### src/rtl/keyscan_ps2.sv
// Scans an 8x7 Dragon keyboard matrix, debounces it and reports key
// changes as PS/2 set-2 make/break byte sequences (device-to-host only).
module keyscan_ps2 #(
   parameter int SCAN_DWELL = 64,
   parameter int PS2_HALF   = 640,
   parameter int IDLE_CYC   = 800
) (
   input  logic       fastclk,
   input  logic       nRESET,
   output logic [7:0] col_n,
   input  logic [6:0] row_n,
   input  logic       ps2_clk_in,
   output logic       ps2_clk_oe,
   input  logic       ps2_data_in,
   output logic       ps2_data_oe,
   output logic       busy
);

   localparam logic [2:0] WAIT_IDLE = 3'd0;
   localparam logic [2:0] SETUP     = 3'd1;
   localparam logic [2:0] LOW       = 3'd2;
   localparam logic [2:0] HIGH_END  = 3'd3;
   localparam logic [2:0] GAP       = 3'd4;

   localparam int DW = $clog2(SCAN_DWELL + 1);
   localparam int HW = $clog2(PS2_HALF + 1);
   localparam int IW = $clog2(IDLE_CYC + 1);

   // Set-2 codes, one byte per key, index r*8+c from the LSB; 00 = no key.
   localparam logic [447:0] CODES = {
      64'h120000000076_6C5A, 64'h29746B72751A3522, 64'h1D2A3C2C1B2D154D,
      64'h44313A4B423B4333, 64'h342B242321321C0D, 64'h4A494E414C52463E,
      64'h3D362E25261E1645};
   localparam logic [55:0] EXT_MASK = 56'h02780000000000;

   logic       unused_data;
   assign unused_data = ps2_data_in;

   logic [6:0]    row_s1_reg, row_s2_reg;
   logic          clk_s1_reg, clk_s2_reg;
   logic [DW-1:0] dwell_reg;
   logic [2:0]    col_reg, col_next;
   logic [7:0]    col_n_reg;
   logic          last_dwell, pass_end;
   logic [55:0]   raw_reg, raw_full, last_pass_reg, stable_reg, reported_reg;
   logic [55:0]   reported_next, key_valid, diff;
   logic          pick_found;
   logic [5:0]    pick_idx;

   logic [2:0]    state_reg;
   logic          busy_reg;
   logic [5:0]    sel_idx_reg;
   logic          sel_brk_reg;
   logic [1:0]    byte_pos_reg;
   logic [3:0]    bit_idx_reg;
   logic [HW-1:0] half_cnt_reg;
   logic [IW-1:0] idle_cnt_reg;
   logic          half_end, sel_ext, last_byte, frame_bit, seq_done;
   logic [7:0]    sel_code, cur_byte;
   logic [1:0]    seq_len;

   always_ff @(posedge fastclk) begin
      if (!nRESET) begin
         row_s1_reg <= '1;
         row_s2_reg <= '1;
         clk_s1_reg <= 1'b1;
         clk_s2_reg <= 1'b1;
      end else begin
         row_s1_reg <= row_n;
         row_s2_reg <= row_s1_reg;
         clk_s1_reg <= ps2_clk_in;
         clk_s2_reg <= clk_s1_reg;
      end
   end

   assign last_dwell = (dwell_reg == DW'(SCAN_DWELL - 1));
   assign pass_end   = last_dwell && (col_reg == 3'd7);
   assign col_next   = last_dwell ? col_reg + 3'd1 : col_reg;

   genvar gi;
   generate
      for (gi = 0; gi < 56; gi++) begin : g_key
         assign key_valid[gi] = |CODES[gi*8 +: 8];
         assign raw_full[gi]  = (last_dwell && col_reg == 3'(gi % 8)) ?
                                row_s2_reg[gi / 8] : raw_reg[gi];
      end
   endgenerate

   always_ff @(posedge fastclk) begin
      if (!nRESET) begin
         dwell_reg     <= '0;
         col_reg       <= 3'd0;
         col_n_reg     <= 8'hFF;
         raw_reg       <= '1;
         last_pass_reg <= '1;
         stable_reg    <= '1;
      end else begin
         dwell_reg <= last_dwell ? '0 : dwell_reg + DW'(1);
         col_reg   <= col_next;
         col_n_reg <= ~(8'd1 << col_next);
         raw_reg   <= raw_full;
         if (pass_end) begin
            // A bit only moves when this pass and the previous one agree.
            last_pass_reg <= raw_full;
            stable_reg    <= (stable_reg & (raw_full ^ last_pass_reg)) |
                             (raw_full & ~(raw_full ^ last_pass_reg));
         end
      end
   end

   assign diff = (stable_reg ^ reported_reg) & key_valid;

   always_comb begin
      pick_found = 1'b0;
      pick_idx   = 6'd0;
      for (int i = 55; i >= 0; i--) begin
         if (diff[i]) begin
            pick_found = 1'b1;
            pick_idx   = 6'(i);
         end
      end
   end

   assign sel_code  = CODES[{sel_idx_reg, 3'b000} +: 8];
   assign sel_ext   = EXT_MASK[sel_idx_reg];
   assign seq_len   = 2'd1 + {1'b0, sel_ext} + {1'b0, sel_brk_reg};
   assign last_byte = (byte_pos_reg == seq_len - 2'd1);
   assign half_end  = (half_cnt_reg == HW'(PS2_HALF - 1));
   assign seq_done  = (state_reg == GAP) && last_byte;

   always_comb begin
      cur_byte = sel_code;
      if (sel_ext && byte_pos_reg == 2'd0)
         cur_byte = 8'hE0;
      else if (sel_brk_reg && byte_pos_reg == {1'b0, sel_ext})
         cur_byte = 8'hF0;
   end

   always_comb begin
      case (bit_idx_reg)
         4'd0:    frame_bit = 1'b0;
         4'd9:    frame_bit = ~^cur_byte;
         4'd10:   frame_bit = 1'b1;
         default: frame_bit = cur_byte[3'(bit_idx_reg - 4'd1)];
      endcase
   end

   always_comb begin
      reported_next = (reported_reg & key_valid) | (stable_reg & ~key_valid);
      if (seq_done)
         reported_next[sel_idx_reg] = sel_brk_reg;
   end

   always_ff @(posedge fastclk) begin
      if (!nRESET) begin
         state_reg    <= WAIT_IDLE;
         busy_reg     <= 1'b0;
         sel_idx_reg  <= 6'd0;
         sel_brk_reg  <= 1'b0;
         byte_pos_reg <= 2'd0;
         bit_idx_reg  <= 4'd0;
         half_cnt_reg <= '0;
         idle_cnt_reg <= '0;
         reported_reg <= '1;
      end else begin
         reported_reg <= reported_next;
         if (state_reg != WAIT_IDLE || !clk_s2_reg)
            idle_cnt_reg <= '0;
         else if (idle_cnt_reg != IW'(IDLE_CYC))
            idle_cnt_reg <= idle_cnt_reg + IW'(1);

         case (state_reg)
            WAIT_IDLE: begin
               half_cnt_reg <= '0;
               bit_idx_reg  <= 4'd0;
               if (!busy_reg && pick_found) begin
                  busy_reg     <= 1'b1;
                  sel_idx_reg  <= pick_idx;
                  sel_brk_reg  <= stable_reg[pick_idx];
                  byte_pos_reg <= 2'd0;
               end else if (busy_reg && idle_cnt_reg == IW'(IDLE_CYC)) begin
                  state_reg <= SETUP;
               end
            end
            SETUP: begin
               // The first two cycles still see our own LOW through the synchroniser.
               if (!clk_s2_reg && half_cnt_reg >= HW'(2)) begin
                  state_reg    <= WAIT_IDLE;
                  byte_pos_reg <= 2'd0;
                  half_cnt_reg <= '0;
               end else if (half_end) begin
                  state_reg    <= LOW;
                  half_cnt_reg <= '0;
               end else begin
                  half_cnt_reg <= half_cnt_reg + HW'(1);
               end
            end
            LOW: begin
               if (half_end) begin
                  half_cnt_reg <= '0;
                  if (bit_idx_reg == 4'd10) begin
                     state_reg <= HIGH_END;
                  end else begin
                     bit_idx_reg <= bit_idx_reg + 4'd1;
                     state_reg   <= SETUP;
                  end
               end else begin
                  half_cnt_reg <= half_cnt_reg + HW'(1);
               end
            end
            HIGH_END: begin
               if (half_end) begin
                  half_cnt_reg <= '0;
                  state_reg    <= GAP;
               end else begin
                  half_cnt_reg <= half_cnt_reg + HW'(1);
               end
            end
            GAP: begin
               state_reg <= WAIT_IDLE;
               if (last_byte)
                  busy_reg <= 1'b0;
               else
                  byte_pos_reg <= byte_pos_reg + 2'd1;
            end
            default: state_reg <= WAIT_IDLE;
         endcase
      end
   end

   assign col_n       = col_n_reg;
   assign busy        = busy_reg;
   assign ps2_clk_oe  = (state_reg == LOW);
   assign ps2_data_oe = (state_reg == SETUP || state_reg == LOW) && !frame_bit;

endmodule

### config.mk
export PLATFORM = asap7
export DESIGN_NAME = keyscan_ps2
export DESIGN_NICKNAME = d
export VERILOG_FILES = /design/src/rtl/keyscan_ps2.sv
export SDC_FILE = /design/constraint.sdc
export NUM_CORES = 1
export LEC_CHECK = 0
export BUFFER_PORTS_ARGS = -buffer_cell BUFx4_ASAP7_75t_R
export CORE_ASPECT_RATIO = 0.7
export CORE_MARGIN = 2
export CORE_UTILIZATION = 30
export CORNER = TC
export CTS_CLUSTER_DIAMETER = 20
export DETAILED_ROUTE_END_ITERATION = 6
export SYNTH_ARGS = -nofsm -noshare
export SYNTH_HDL_FRONTEND = slang
export SYNTH_SLANG_ARGS = --single-unit
### constraint.sdc
# times in ps, capacitances in fF
create_clock -name fastclk -period 750 [get_ports fastclk]
set_input_delay 37.5 -clock fastclk [delete_from_list [all_inputs] [get_ports fastclk]]
set_output_delay 37.5 -clock fastclk [all_outputs]
set_load 5 [all_outputs]
==> results of run 1 <==
synthesized netlist by cell type:
| library cell | instances |
|---|---|
| BUFx6f | 2 |
| BUFx12f | 1 |
| OA33x2 | 1 |
| OA22x2 | 1 |
| XNOR2x1 | 3 |
| DFFHQNx1 | 292 |
| XOR2x2 | 16 |
| AND4x1 | 23 |
| OAI22x1 | 1 |
| OR3x1 | 84 |
| AO22x1 | 24 |
| AO221x1 | 7 |
| AOI21x1 | 18 |
| NAND2x1 | 209 |
| AND2x2 | 87 |
| AO32x1 | 16 |
| OA211x2 | 53 |
| AO21x1 | 231 |
| NOR3x1 | 1 |
| MAJx2 | 2 |
| BUFx3 | 1 |
| OA31x2 | 1 |
| AND3x1 | 112 |
| NOR2x1 | 14 |
| NAND3x1 | 4 |
| AO211x2 | 9 |
| INVx1 | 119 |
| AND5x1 | 3 |
| OR2x2 | 49 |
| XNOR2x2 | 61 |
| AOI211x1 | 6 |
| OAI21x1 | 95 |
| OR4x1 | 12 |
| AO21x2 | 1 |
| BUFx2 | 113 |
| OR5x1 | 2 |
| OA21x2 | 108 |
| INVx4 | 1 |
cells by family after synthesis:
group                    after synthesis  share of synthesized area, %
buffers and inverters                237                          6.26
adder cells (fa/ha/maj)                2                         0.116
AND/OR/NAND/NOR                      600                          23.6
flip-flops                           292                          37.6
XOR/XNOR                              80                          5.68
AO/OA/AOI/OAI                        572                          26.7
cells in the final DEF (no fill, tap or decap), types with 2 or more instances in the layout:
| cell type | instances |
|---|---|
| DFFHQNx1 | 292 |
| AO21x1 | 231 |
| NAND2x1 | 209 |
| INVx1 | 118 |
| AND3x1 | 112 |
| OA21x2 | 108 |
| OAI21x1 | 95 |
| AND2x2 | 87 |
| OR3x1 | 84 |
| XNOR2x2 | 61 |
| OA211x2 | 53 |
| OR2x2 | 49 |
| AO22x1 | 24 |
| AND4x1 | 23 |
| BUFx4 | 19 |
| AOI21x1 | 18 |
| BUFx2 | 18 |
| XOR2x2 | 16 |
| AO32x1 | 16 |
| NOR2x1 | 14 |
| BUFx16f | 14 |
| OR4x1 | 12 |
| AO211x2 | 9 |
| BUFx3 | 9 |
| AO221x1 | 7 |
| AOI211x1 | 6 |
| BUFx10 | 5 |
| NAND3x1 | 4 |
| AND5x1 | 3 |
| XNOR2x1 | 3 |
| BUFx8 | 3 |
| INVx5 | 3 |
| BUFx6f | 3 |
| MAJx2 | 2 |
| OR5x1 | 2 |
area by class of cell:
class / count / share of cell area (%)
multi-input combinational: 1254 / 54.1
sequential: 292 / 36.2
clock buffer: 24 / 2.65
tap: 211 / 2.62
inverter: 120 / 2.26
timing repair buffer: 48 / 1.87
clock inverter: 5 / 0.223
critical path, delay by kind of cell, from the launching register on:
kind | cells | cell delay (ps)
flip-flops | 1 | 75
AO/OA/AOI/OAI | 13 | 469
AND/OR/NAND/NOR | 1 | 35
XOR/XNOR | 1 | 33
buffers and inverters | 1 | 29
metrics by stage:
| stage | util (%) | std cells |
|---|---|---|
| 2_1_floorplan | - | 1783 |
| 6_report | 31.6 | 1954 |
| 3_5_place_dp | 30.5 | 1908 |
| 5_1_grt | 31.6 | 1954 |
| 3_3_place_gp | 30.5 | 1908 |
| 4_1_cts | 31.6 | 1954 |
metal layers:
metal	up-vias	wire, um	track usage (%)
M6	0	0	0
M4	52	392	1.14
M7	-	0	0
M3	795	2220	10.7
M2	8790	2230	15.3
M1	6021	-	-
M5	0	73	0.718
final timing paths:
kind / slack [ps] / startpoint / cells after the start / to
setup / recovery: 78 / stable_reg[49] / 16 / sel_code[6]
hold / removal: 9 / row_n[3] / 4 / row_s1_reg[3]
hold reg to reg: 44 / row_s1_reg[1] / 1 / row_s2_reg[1]
setup reg to reg: 78 / stable_reg[49] / 16 / sel_code[6]
what timing repair did:
| action | CTS | global route |
|---|---|---|
| hold buffers | 17 | 0 |
| gates resized for setup | 0 | 0 |
| hold endpoints to repair | 40 | 0 |
power groups by stage:
stage	combinational, mW	sequential [mW]	clock, mW
5_1_grt	0.0181	0.463	0.363
3_3_place_gp	0.0157	0.480	0
4_1_cts	0.0173	0.465	0.350
3_5_place_dp	0.0158	0.480	0
2_1_floorplan	0.0155	0.479	0
6_report	0.0172	0.464	0.345
==> results.sh, run 1 <==
export IMPL_status="completed"
export IMPL_setup_viol=0
export IMPL_final_max_slew_violation_count=0
export IMPL_seq_area_frac_synth_pct=37.6
export IMPL_post_dp_hpwl_um=3450
export IMPL_seq_area_sq_um=85.1
export IMPL_p_clk_share_pct=41.7
export IMPL_worst_slew_pin_slew_ps=282
export IMPL_min_period_ps=672
export IMPL_worstSetupEndpointType="flip-flop"
export IMPL_critPathArrivalTime_ps=749
export IMPL_row_count=84
export IMPL_finalCritPeriodShare_pct=89.7
export IMPL_worstPathRequired_ps=826
export IMPL_final_hold_violation_count=0
export IMPL_fin_nets=1744
export IMPL_p_leak_nw=249
export IMPL_yosysTopAreaCellShare_pct=37.6
export IMPL_maxCapViolCount=0
export IMPL_max_stage_delay_ps=75
export IMPL_area_growth_syn_to_layout_pct=3.73
export IMPL_cts_max_level=1
export IMPL_syn_avg_cell_area_sq_um=0.127
export IMPL_dieHeight_um=27.0
export IMPL_worst_slack_ps=77.5
export IMPL_fillers=3360
export IMPL_final_layout_size_suffix_gt1_share_pct=26.9
export IMPL_root_buffer="BUFx8"
export IMPL_fmax_ghz=1.49
export IMPL_overflow=0
export IMPL_finClkSkew_ps=9.54
export IMPL_final_area_sq_um=235
export IMPL_cp_slowest_cell="DFFHQNx1"
export IMPL_core_sq_um=743
export IMPL_ir_worst_vdd_v=0.00165
export IMPL_synth_top_area_cell="DFFHQNx1"
export IMPL_dr_pass1_iters=4
export IMPL_cts_setup_buffers=0
export IMPL_design_power_total_uw=826
export IMPL_grt_pass1_wl_um=7500
export IMPL_cts_buffers=17
export IMPL_clock_latency_ps=90
export IMPL_crit_chain="XNOR2x1 > OA211x2 > OA211x2 > OA211x2 > OA211x2 > OA211x2 > OA211x2 > OA21x2 > OA211x2 > AO21x1 > OAI21x1 > INVx4 > AND2x2 > AOI21x1 > AO221x1 > OA21x2"
export IMPL_drtAntennaViolNets=0
export IMPL_viasPerCell=8.01
export IMPL_hold_path_class="in2reg"
export IMPL_cts_clk_slew_worst_paths_ps=19
export IMPL_cts_tree="done"
export IMPL_portBuffers=20
export IMPL_hold_slack_ps=9.31
export IMPL_synthTopCellsByArea="DFFHQNx1, AO21x1, NAND2x1"
export IMPL_cpMostUsedCell="OA211x2"
export IMPL_seqPwrFrac_pct=56.2
export IMPL_syn_inst=1783
export IMPL_grt_max_degree=98
export IMPL_grt_setup_unrepaired="false"
export IMPL_die_x_um=36.8
export IMPL_drt_iter0_markers=456
export IMPL_synth_warnings=1
export IMPL_cts_num_sinks=292
export IMPL_cts_buffer_depth=3
export IMPL_vias=15658
export IMPL_synthesis_nets=1794
export IMPL_power_frac_comb_pct=2.1
export IMPL_routed_wirelength_um=4920
export IMPL_place_ws_ps=88.5
export IMPL_p_per_area_nw_per_um2=3520
export IMPL_swShare_pct=21.9
export IMPL_pin_count=22
export IMPL_yosysUniqueCellTypes=38
export IMPL_cp_start_kind="flip-flop"
export IMPL_relSlewSlack_pct=12.0
export IMPL_finalSetupTns_ps=0
export IMPL_synth_seq_cells=292
export IMPL_gp_congestion=0.573
export IMPL_dpl_cell_area_sq_um=227
export IMPL_crit_fanout=18
export IMPL_die_area_sq_um=994
export IMPL_grt_pass1_vias=13919
export IMPL_start_util_pct=30.5
export IMPL_internal_power_uw=645
export IMPL_avgRoutedWirePerCell_um=2.52
export IMPL_p_switching_uw=181
export IMPL_drc=0
export IMPL_crit_type="reg2reg"
export IMPL_num_antenna_cells=0
export IMPL_multiInputGateArea_sq_um=127
export IMPL_grt_use_total_pct=5.74
export IMPL_netlist_area_sq_um=227
(Power assumes the default switching activity.)
==> inputs of run 2 (changes only) <==
--- a/config.mk
+++ b/config.mk
@@ -5,13 +5,13 @@
 export SDC_FILE = /design/constraint.sdc
 export NUM_CORES = 1
 export LEC_CHECK = 0
-export BUFFER_PORTS_ARGS = -buffer_cell BUFx4_ASAP7_75t_R
 export CORE_ASPECT_RATIO = 0.7
 export CORE_MARGIN = 2
 export CORE_UTILIZATION = 30
 export CORNER = TC
 export CTS_CLUSTER_DIAMETER = 20
 export DETAILED_ROUTE_END_ITERATION = 6
+export DONT_BUFFER_PORTS = 1
 export SYNTH_ARGS = -nofsm -noshare
 export SYNTH_HDL_FRONTEND = slang
 export SYNTH_SLANG_ARGS = --single-unit
==> run 2 against run 1 <==
  * The run now ends with DRC unresolved
  * Clock-buffer cell count grew 3
  * Via count shrank 0.26%
  * Total power grew 5.4%
  * Combinational power grew 6%
  * Sequential power is essentially flat
  * Cell count grew 0.10%
  * Register-to-register slack gained 15 ps
  * Clock skew grew 1.6 ps
  * Utilization grew 0.22 points
  * Critical path type unchanged
  * Largest power group unchanged
==> results.sh, run 2 (synthesized netlist as in run 1, its figures left out) <==
export IMPL_finalCritPeriodShare_pct=87.6
export IMPL_grt_use_m2_pct=15.4
export IMPL_dpl_cell_area_sq_um=225
export IMPL_status="complete, but fails checks"
export IMPL_crit_fanout=19
export IMPL_overflow=0
export IMPL_ir_worst_vdd_v=0.00212
export IMPL_final_common_cell="DFFHQNx1"
export IMPL_cp_start_kind="flip-flop"
export IMPL_vias=15618
export IMPL_stdcell_count=1956
export IMPL_use_m4_pct=1.25
export IMPL_crit_family="simple AND/OR/NAND/NOR gates"
export IMPL_dr_pass1_iters=7
export IMPL_fin_nets=1744
export IMPL_cts_buffer_depth=3
export IMPL_finalSetupTns_ps=0
export IMPL_wl_m2_um=2260
export IMPL_grt_busiest_layer="M2"
export IMPL_finClkSkew_ps=11.2
export IMPL_fillers=3338
export IMPL_area_growth_syn_to_layout_pct=4.46
export IMPL_grt_max_degree=188
export IMPL_grt_use_total_pct=5.77
export IMPL_cts_max_level=1
export IMPL_routed_wirelength_um=4950
export IMPL_setup_viol=0
export IMPL_mostFrequentLayoutCells="DFFHQNx1, AO21x1, NAND2x1"
export IMPL_wl_m4_um=378
export IMPL_dieHeight_um=27.0
export IMPL_failed_checks="DRC"
export IMPL_post_dp_hpwl_um=3460
export IMPL_drt_iter0_markers=396
export IMPL_maxCapViolCount=0
export IMPL_root_buffer="BUFx8"
export IMPL_cp_buffers_inverters=2
export IMPL_grt_setup_unrepaired="false"
export IMPL_core_sq_um=743
export IMPL_gp_congestion=0.565
export IMPL_ctsResizeCount=0
export IMPL_p_per_area_nw_per_um2=3680
export IMPL_avgRoutedWirePerCell_um=2.53
export IMPL_viasPerCell=7.98
export IMPL_drc=1
export IMPL_fmax_ghz=1.52
export IMPL_wl_m3_um=2220
export IMPL_grt_pass1_vias=13847
export IMPL_final_hold_violation_count=0
export IMPL_pin_count=22
export IMPL_hold_path_class="in2reg"
export IMPL_cts_setup_buffers=0
export IMPL_min_period_ps=657
export IMPL_cp_slowest_cell="INVx1"
export IMPL_drtAntennaViolNets=0
export IMPL_num_antenna_cells=0
export IMPL_cts_clk_slew_worst_paths_ps=18
export IMPL_crit_type="reg2reg"
export IMPL_design_power_total_uw=870
export IMPL_ctsHoldBuffers=35
export IMPL_cts_num_sinks=292
export IMPL_clock_latency_ps=93
export IMPL_row_count=84
export IMPL_grt_pass1_wl_um=7520
export IMPL_placed_cells=1888
export IMPL_worstPathRequired_ps=834
export IMPL_cts_tree="done"
export IMPL_max_stage_delay_ps=83
export IMPL_m3_usage_pct=10.6
export IMPL_die_x_um=36.8
export IMPL_start_util_pct=30.5
export IMPL_crit_chain="XNOR2x2 > AND4x1 > AND5x1 > INVx1 > AO21x1 > AND2x2 > OA211x2 > AND2x2 > AO21x1 > NAND2x1 > INVx1 > AND2x2 > OA21x2 > OA21x2 > OA21x2 > AO221x1"
export IMPL_worstSetupEndpointType="flip-flop"
export IMPL_die_area_sq_um=994
export IMPL_portBuffers=0
export IMPL_final_max_slew_violation_count=0
export IMPL_final_layout_size_suffix_gt1_share_pct=26.9
export IMPL_relSlewSlack_pct=18.7
export IMPL_critPathArrivalTime_ps=741
export IMPL_p_leak_nw=250
export IMPL_cts_buffers=18
export IMPL_worst_slew_pin_slew_ps=260
export IMPL_final_area_sq_um=237
## run 2: worst paths after layout
| check | start | to | slack (ps) | cells past startpoint |
|---|---|---|---|---|
| worst max register to register | stable_reg[46] | sel_code[1] | 93 | 16 |
| worst min-delay path | nRESET | sel_code[1] | 11 | 2 |
| worst max-delay path | stable_reg[46] | sel_code[1] | 93 | 16 |
| worst min register to register | row_s1_reg[5] | row_s2_reg[5] | 44 | 1 |
## run 2: cell type report
type / instances / area (sq um) / area share [%]
Sequential cell: 292 / 85.1 / 36.0
Clock inverter: 5 / 1.02 / 0.431
Clock buffer: 27 / 7.44 / 3.14
Multi-Input combinational cell: 1254 / 127 / 53.8
Tap cell: 211 / 6.15 / 2.60
Timing Repair Buffer: 47 / 4.36 / 1.84
Inverter: 120 / 5.31 / 2.24
## run 2: power breakdown
| group | total (mW) | switching, mW | internal [mW] |
|---|---|---|---|
| logic | 0.0182 | 0.0111 | 0.00695 |
| registers | 0.465 | 0.00285 | 0.462 |
| clock network | 0.387 | 0.172 | 0.215 |
## run 2: metrics by stage
stage / worst slack [ps] / utilization (%) / hold WS, ps
final: 92.7 / 31.8 / 11.1
after global routing: 69.9 / 31.8 / 8.02
after CTS: 102 / 31.8 / 2.67
after detailed placement: 103 / 30.3 / 41.2
after global placement: 111 / 30.3 / 41.2
after floorplan: 165 / - / 45.7
## run 2: routing by layer
layer / vias up / share of wire, %
M5: 0 / 1.8
M7: - / 0
M3: 767 / 45
M4: 71 / 7.6
M1: 6023 / -
M6: 0 / 0
M2: 8757 / 46
==> inputs of run 3 (changes only) <==
--- a/config.mk
+++ b/config.mk
@@ -5,6 +5,7 @@
 export SDC_FILE = /design/constraint.sdc
 export NUM_CORES = 1
 export LEC_CHECK = 0
+export ABC_AREA = 1
 export CORE_ASPECT_RATIO = 0.7
 export CORE_MARGIN = 2
 export CORE_UTILIZATION = 30
==> run 3 against run 2 <==
  * The flow now finishes without violations
  * Clock skew rose by 0.71 ps
  * Global-route usage fell by 0.14 points
  * Critical path type unchanged
  * Largest cell class unchanged
  * Area after synthesis is 1.1% higher
  * Routed wire length is 3.3% lower
==> results.sh, run 3 <==
export IMPL_finalCritPeriodShare_pct=90.7
export IMPL_min_period_ps=680
export IMPL_final_area_sq_um=240
export IMPL_root_buffer="BUFx8"
export IMPL_core_sq_um=756
export IMPL_finalSetupTns_ps=0
export IMPL_dpl_cell_area_sq_um=230
export IMPL_synth_warnings=1
export IMPL_hold_slack_ps=10.3
export IMPL_final_layout_size_suffix_gt1_share_pct=20.2
export IMPL_hold_path_class="in2reg"
export IMPL_max_stage_delay_ps=70
export IMPL_die_area_sq_um=1000
export IMPL_fin_util_pct=31.7
export IMPL_avgRoutedWirePerCell_um=2.29
export IMPL_finClkSkew_ps=11.9
export IMPL_synth_common_cells="DFFHQNx1, NOR2x1, INVx1"
export IMPL_maxCapViolCount=0
export IMPL_p_per_area_nw_per_um2=3550
export IMPL_fin_nets=1872
export IMPL_synth_seq_cells=292
export IMPL_wl_m3_um=2020
export IMPL_vias=15365
export IMPL_cp_start_kind="flip-flop"
export IMPL_relSlewSlack_pct=10.6
export IMPL_grt_setup_unrepaired="false"
export IMPL_seq_area_frac_synth_pct=37.2
export IMPL_portBuffers=0
export IMPL_worst_slack_ps=69.5
export IMPL_place_ws_ps=76.8
export IMPL_crit_fanout=7
export IMPL_p_leak_nw=247
export IMPL_drtAntennaViolNets=0
export IMPL_m3_usage_pct=9.74
export IMPL_syn_inst=1879
export IMPL_cpMostUsedCell="OAI21x1"
export IMPL_grt_busiest_layer="M2"
export IMPL_crit_type="reg2reg"
export IMPL_yosysUniqueCellTypes=40
export IMPL_fmax_ghz=1.47
export IMPL_clock_latency_ps=93
export IMPL_worstSetupEndpointType="flip-flop"
export IMPL_synth_top_area_cell="DFFHQNx1"
export IMPL_synthesis_nets=1890
export IMPL_syn_avg_cell_area_sq_um=0.122
export IMPL_cts_buffers=17
export IMPL_gp_congestion=0.563
export IMPL_pin_count=22
export IMPL_worstPathRequired_ps=823
export IMPL_setup_viol=0
export IMPL_wl_m2_um=2320
export IMPL_grt_use_m2_pct=15.9
export IMPL_use_m4_pct=1.35
export IMPL_cp_slowest_cell="DFFHQNx1"
export IMPL_critPathArrivalTime_ps=753
export IMPL_final_max_slew_violation_count=0
export IMPL_start_util_pct=30.3
export IMPL_grt_max_degree=102
export IMPL_ys_flop_type="DFFHQNx1"
export IMPL_final_common_cell="DFFHQNx1"
export IMPL_drt_iter0_markers=402
export IMPL_dr_pass1_iters=4
export IMPL_area_growth_syn_to_layout_pct=4.74
export IMPL_cts_num_sinks=292
export IMPL_synthArstFlopShare_pct=0
export IMPL_wl_m4_um=382
export IMPL_cts_clk_slew_worst_paths_ps=20
export IMPL_post_dp_hpwl_um=3320
export IMPL_overflow=0
export IMPL_drc=0
export IMPL_row_count=85
export IMPL_grt_pass1_vias=13870
export IMPL_dieHeight_um=27.1
export IMPL_grt_pass1_wl_um=7360
export IMPL_cts_max_level=1
export IMPL_worst_slew_pin_slew_ps=286
export IMPL_yosysTopAreaCellShare_pct=37.2
export IMPL_routed_wirelength_um=4780
export IMPL_mostFrequentLayoutCells="DFFHQNx1, NOR2x1, INVx1"
export IMPL_final_hold_violation_count=0
export IMPL_die_x_um=37.0
export IMPL_synthTopCellsByArea="DFFHQNx1, NOR2x1, NAND2x1"
export IMPL_netlist_area_sq_um=229
export IMPL_num_antenna_cells=0
export IMPL_viasPerCell=7.37
export IMPL_ir_worst_vdd_v=0.00163
export IMPL_cts_buffer_depth=3
export IMPL_grt_use_total_pct=5.63
export IMPL_status="completed"
export IMPL_cts_tree="done"
export IMPL_yosysMostFrequentCell="DFFHQNx1"
==> run 3: worst paths after layout <==
kind,start,to,slack (ps),depth (start not counted)
min,nRESET,last_pass_reg[44],10,3
max reg2reg,stable_reg[50],sel_code[4],70,35
max,stable_reg[50],sel_code[4],70,35
min reg2reg,row_s1_reg[5],row_s2_reg[5],44,1
==> run 3: area by class of cell <==
class                           instances  area, sq um
Fill cell                            3304          516
Multi-Input combinational cell       1305          128
Sequential cell                       292         85.1
Inverter                              194         8.65
Clock buffer                           23         6.30
Tap cell                              213         6.21
Timing Repair Buffer                   51         4.10
Clock inverter                          7         1.17
==> run 3: worst max-delay path, delay by kind of cell (launching register included) <==
family / cells / cell delay, ps
AOI/OAI and AO/OA: 26 / 357
buffers and inverters: 2 / 48
and+or+nand+nor: 6 / 137
DFF: 1 / 70
xor gates and xnor gates: 1 / 40
==> run 3: logic make-up after synthesis <==
family          share of synthesized area (%)
buf+inv                                  6.79
compound gates                           21.0
simple gates                             30.1
xor+xnor                                 4.85
flops                                    37.2
==> run 3: through the flow <==
stage,power (mW),instances
2_1_floorplan,0.504,1879
3_3_place_gp,0.502,2019
3_5_place_dp,0.502,2019
4_1_cts,0.856,2085
5_1_grt,0.869,2085
6_report,0.851,2085
==> run 3: where the power goes <==
group	leakage (nW)	internal [mW]	switching, mW
combinational	174	0.0101	0.0188
clock	10.8	0.183	0.174
sequential	62.3	0.462	0.00245
==> run 3: metal layers <==
layer / up-vias / part of all wire [%]
M3: 713 / 42
M5: 2 / 1.3
M7: - / 0
M4: 55 / 8.0
M2: 8494 / 48
M6: 0 / 0.021
M1: 6101 / -
==> run 3: what timing repair did <==
item | 4_1_cts | 5_1_grt
setup buffers | 0 | 0
hold buffers | 36 | 0
setup endpoints to repair | 0 | 0
endpoints found under the hold margin | 100 | 0
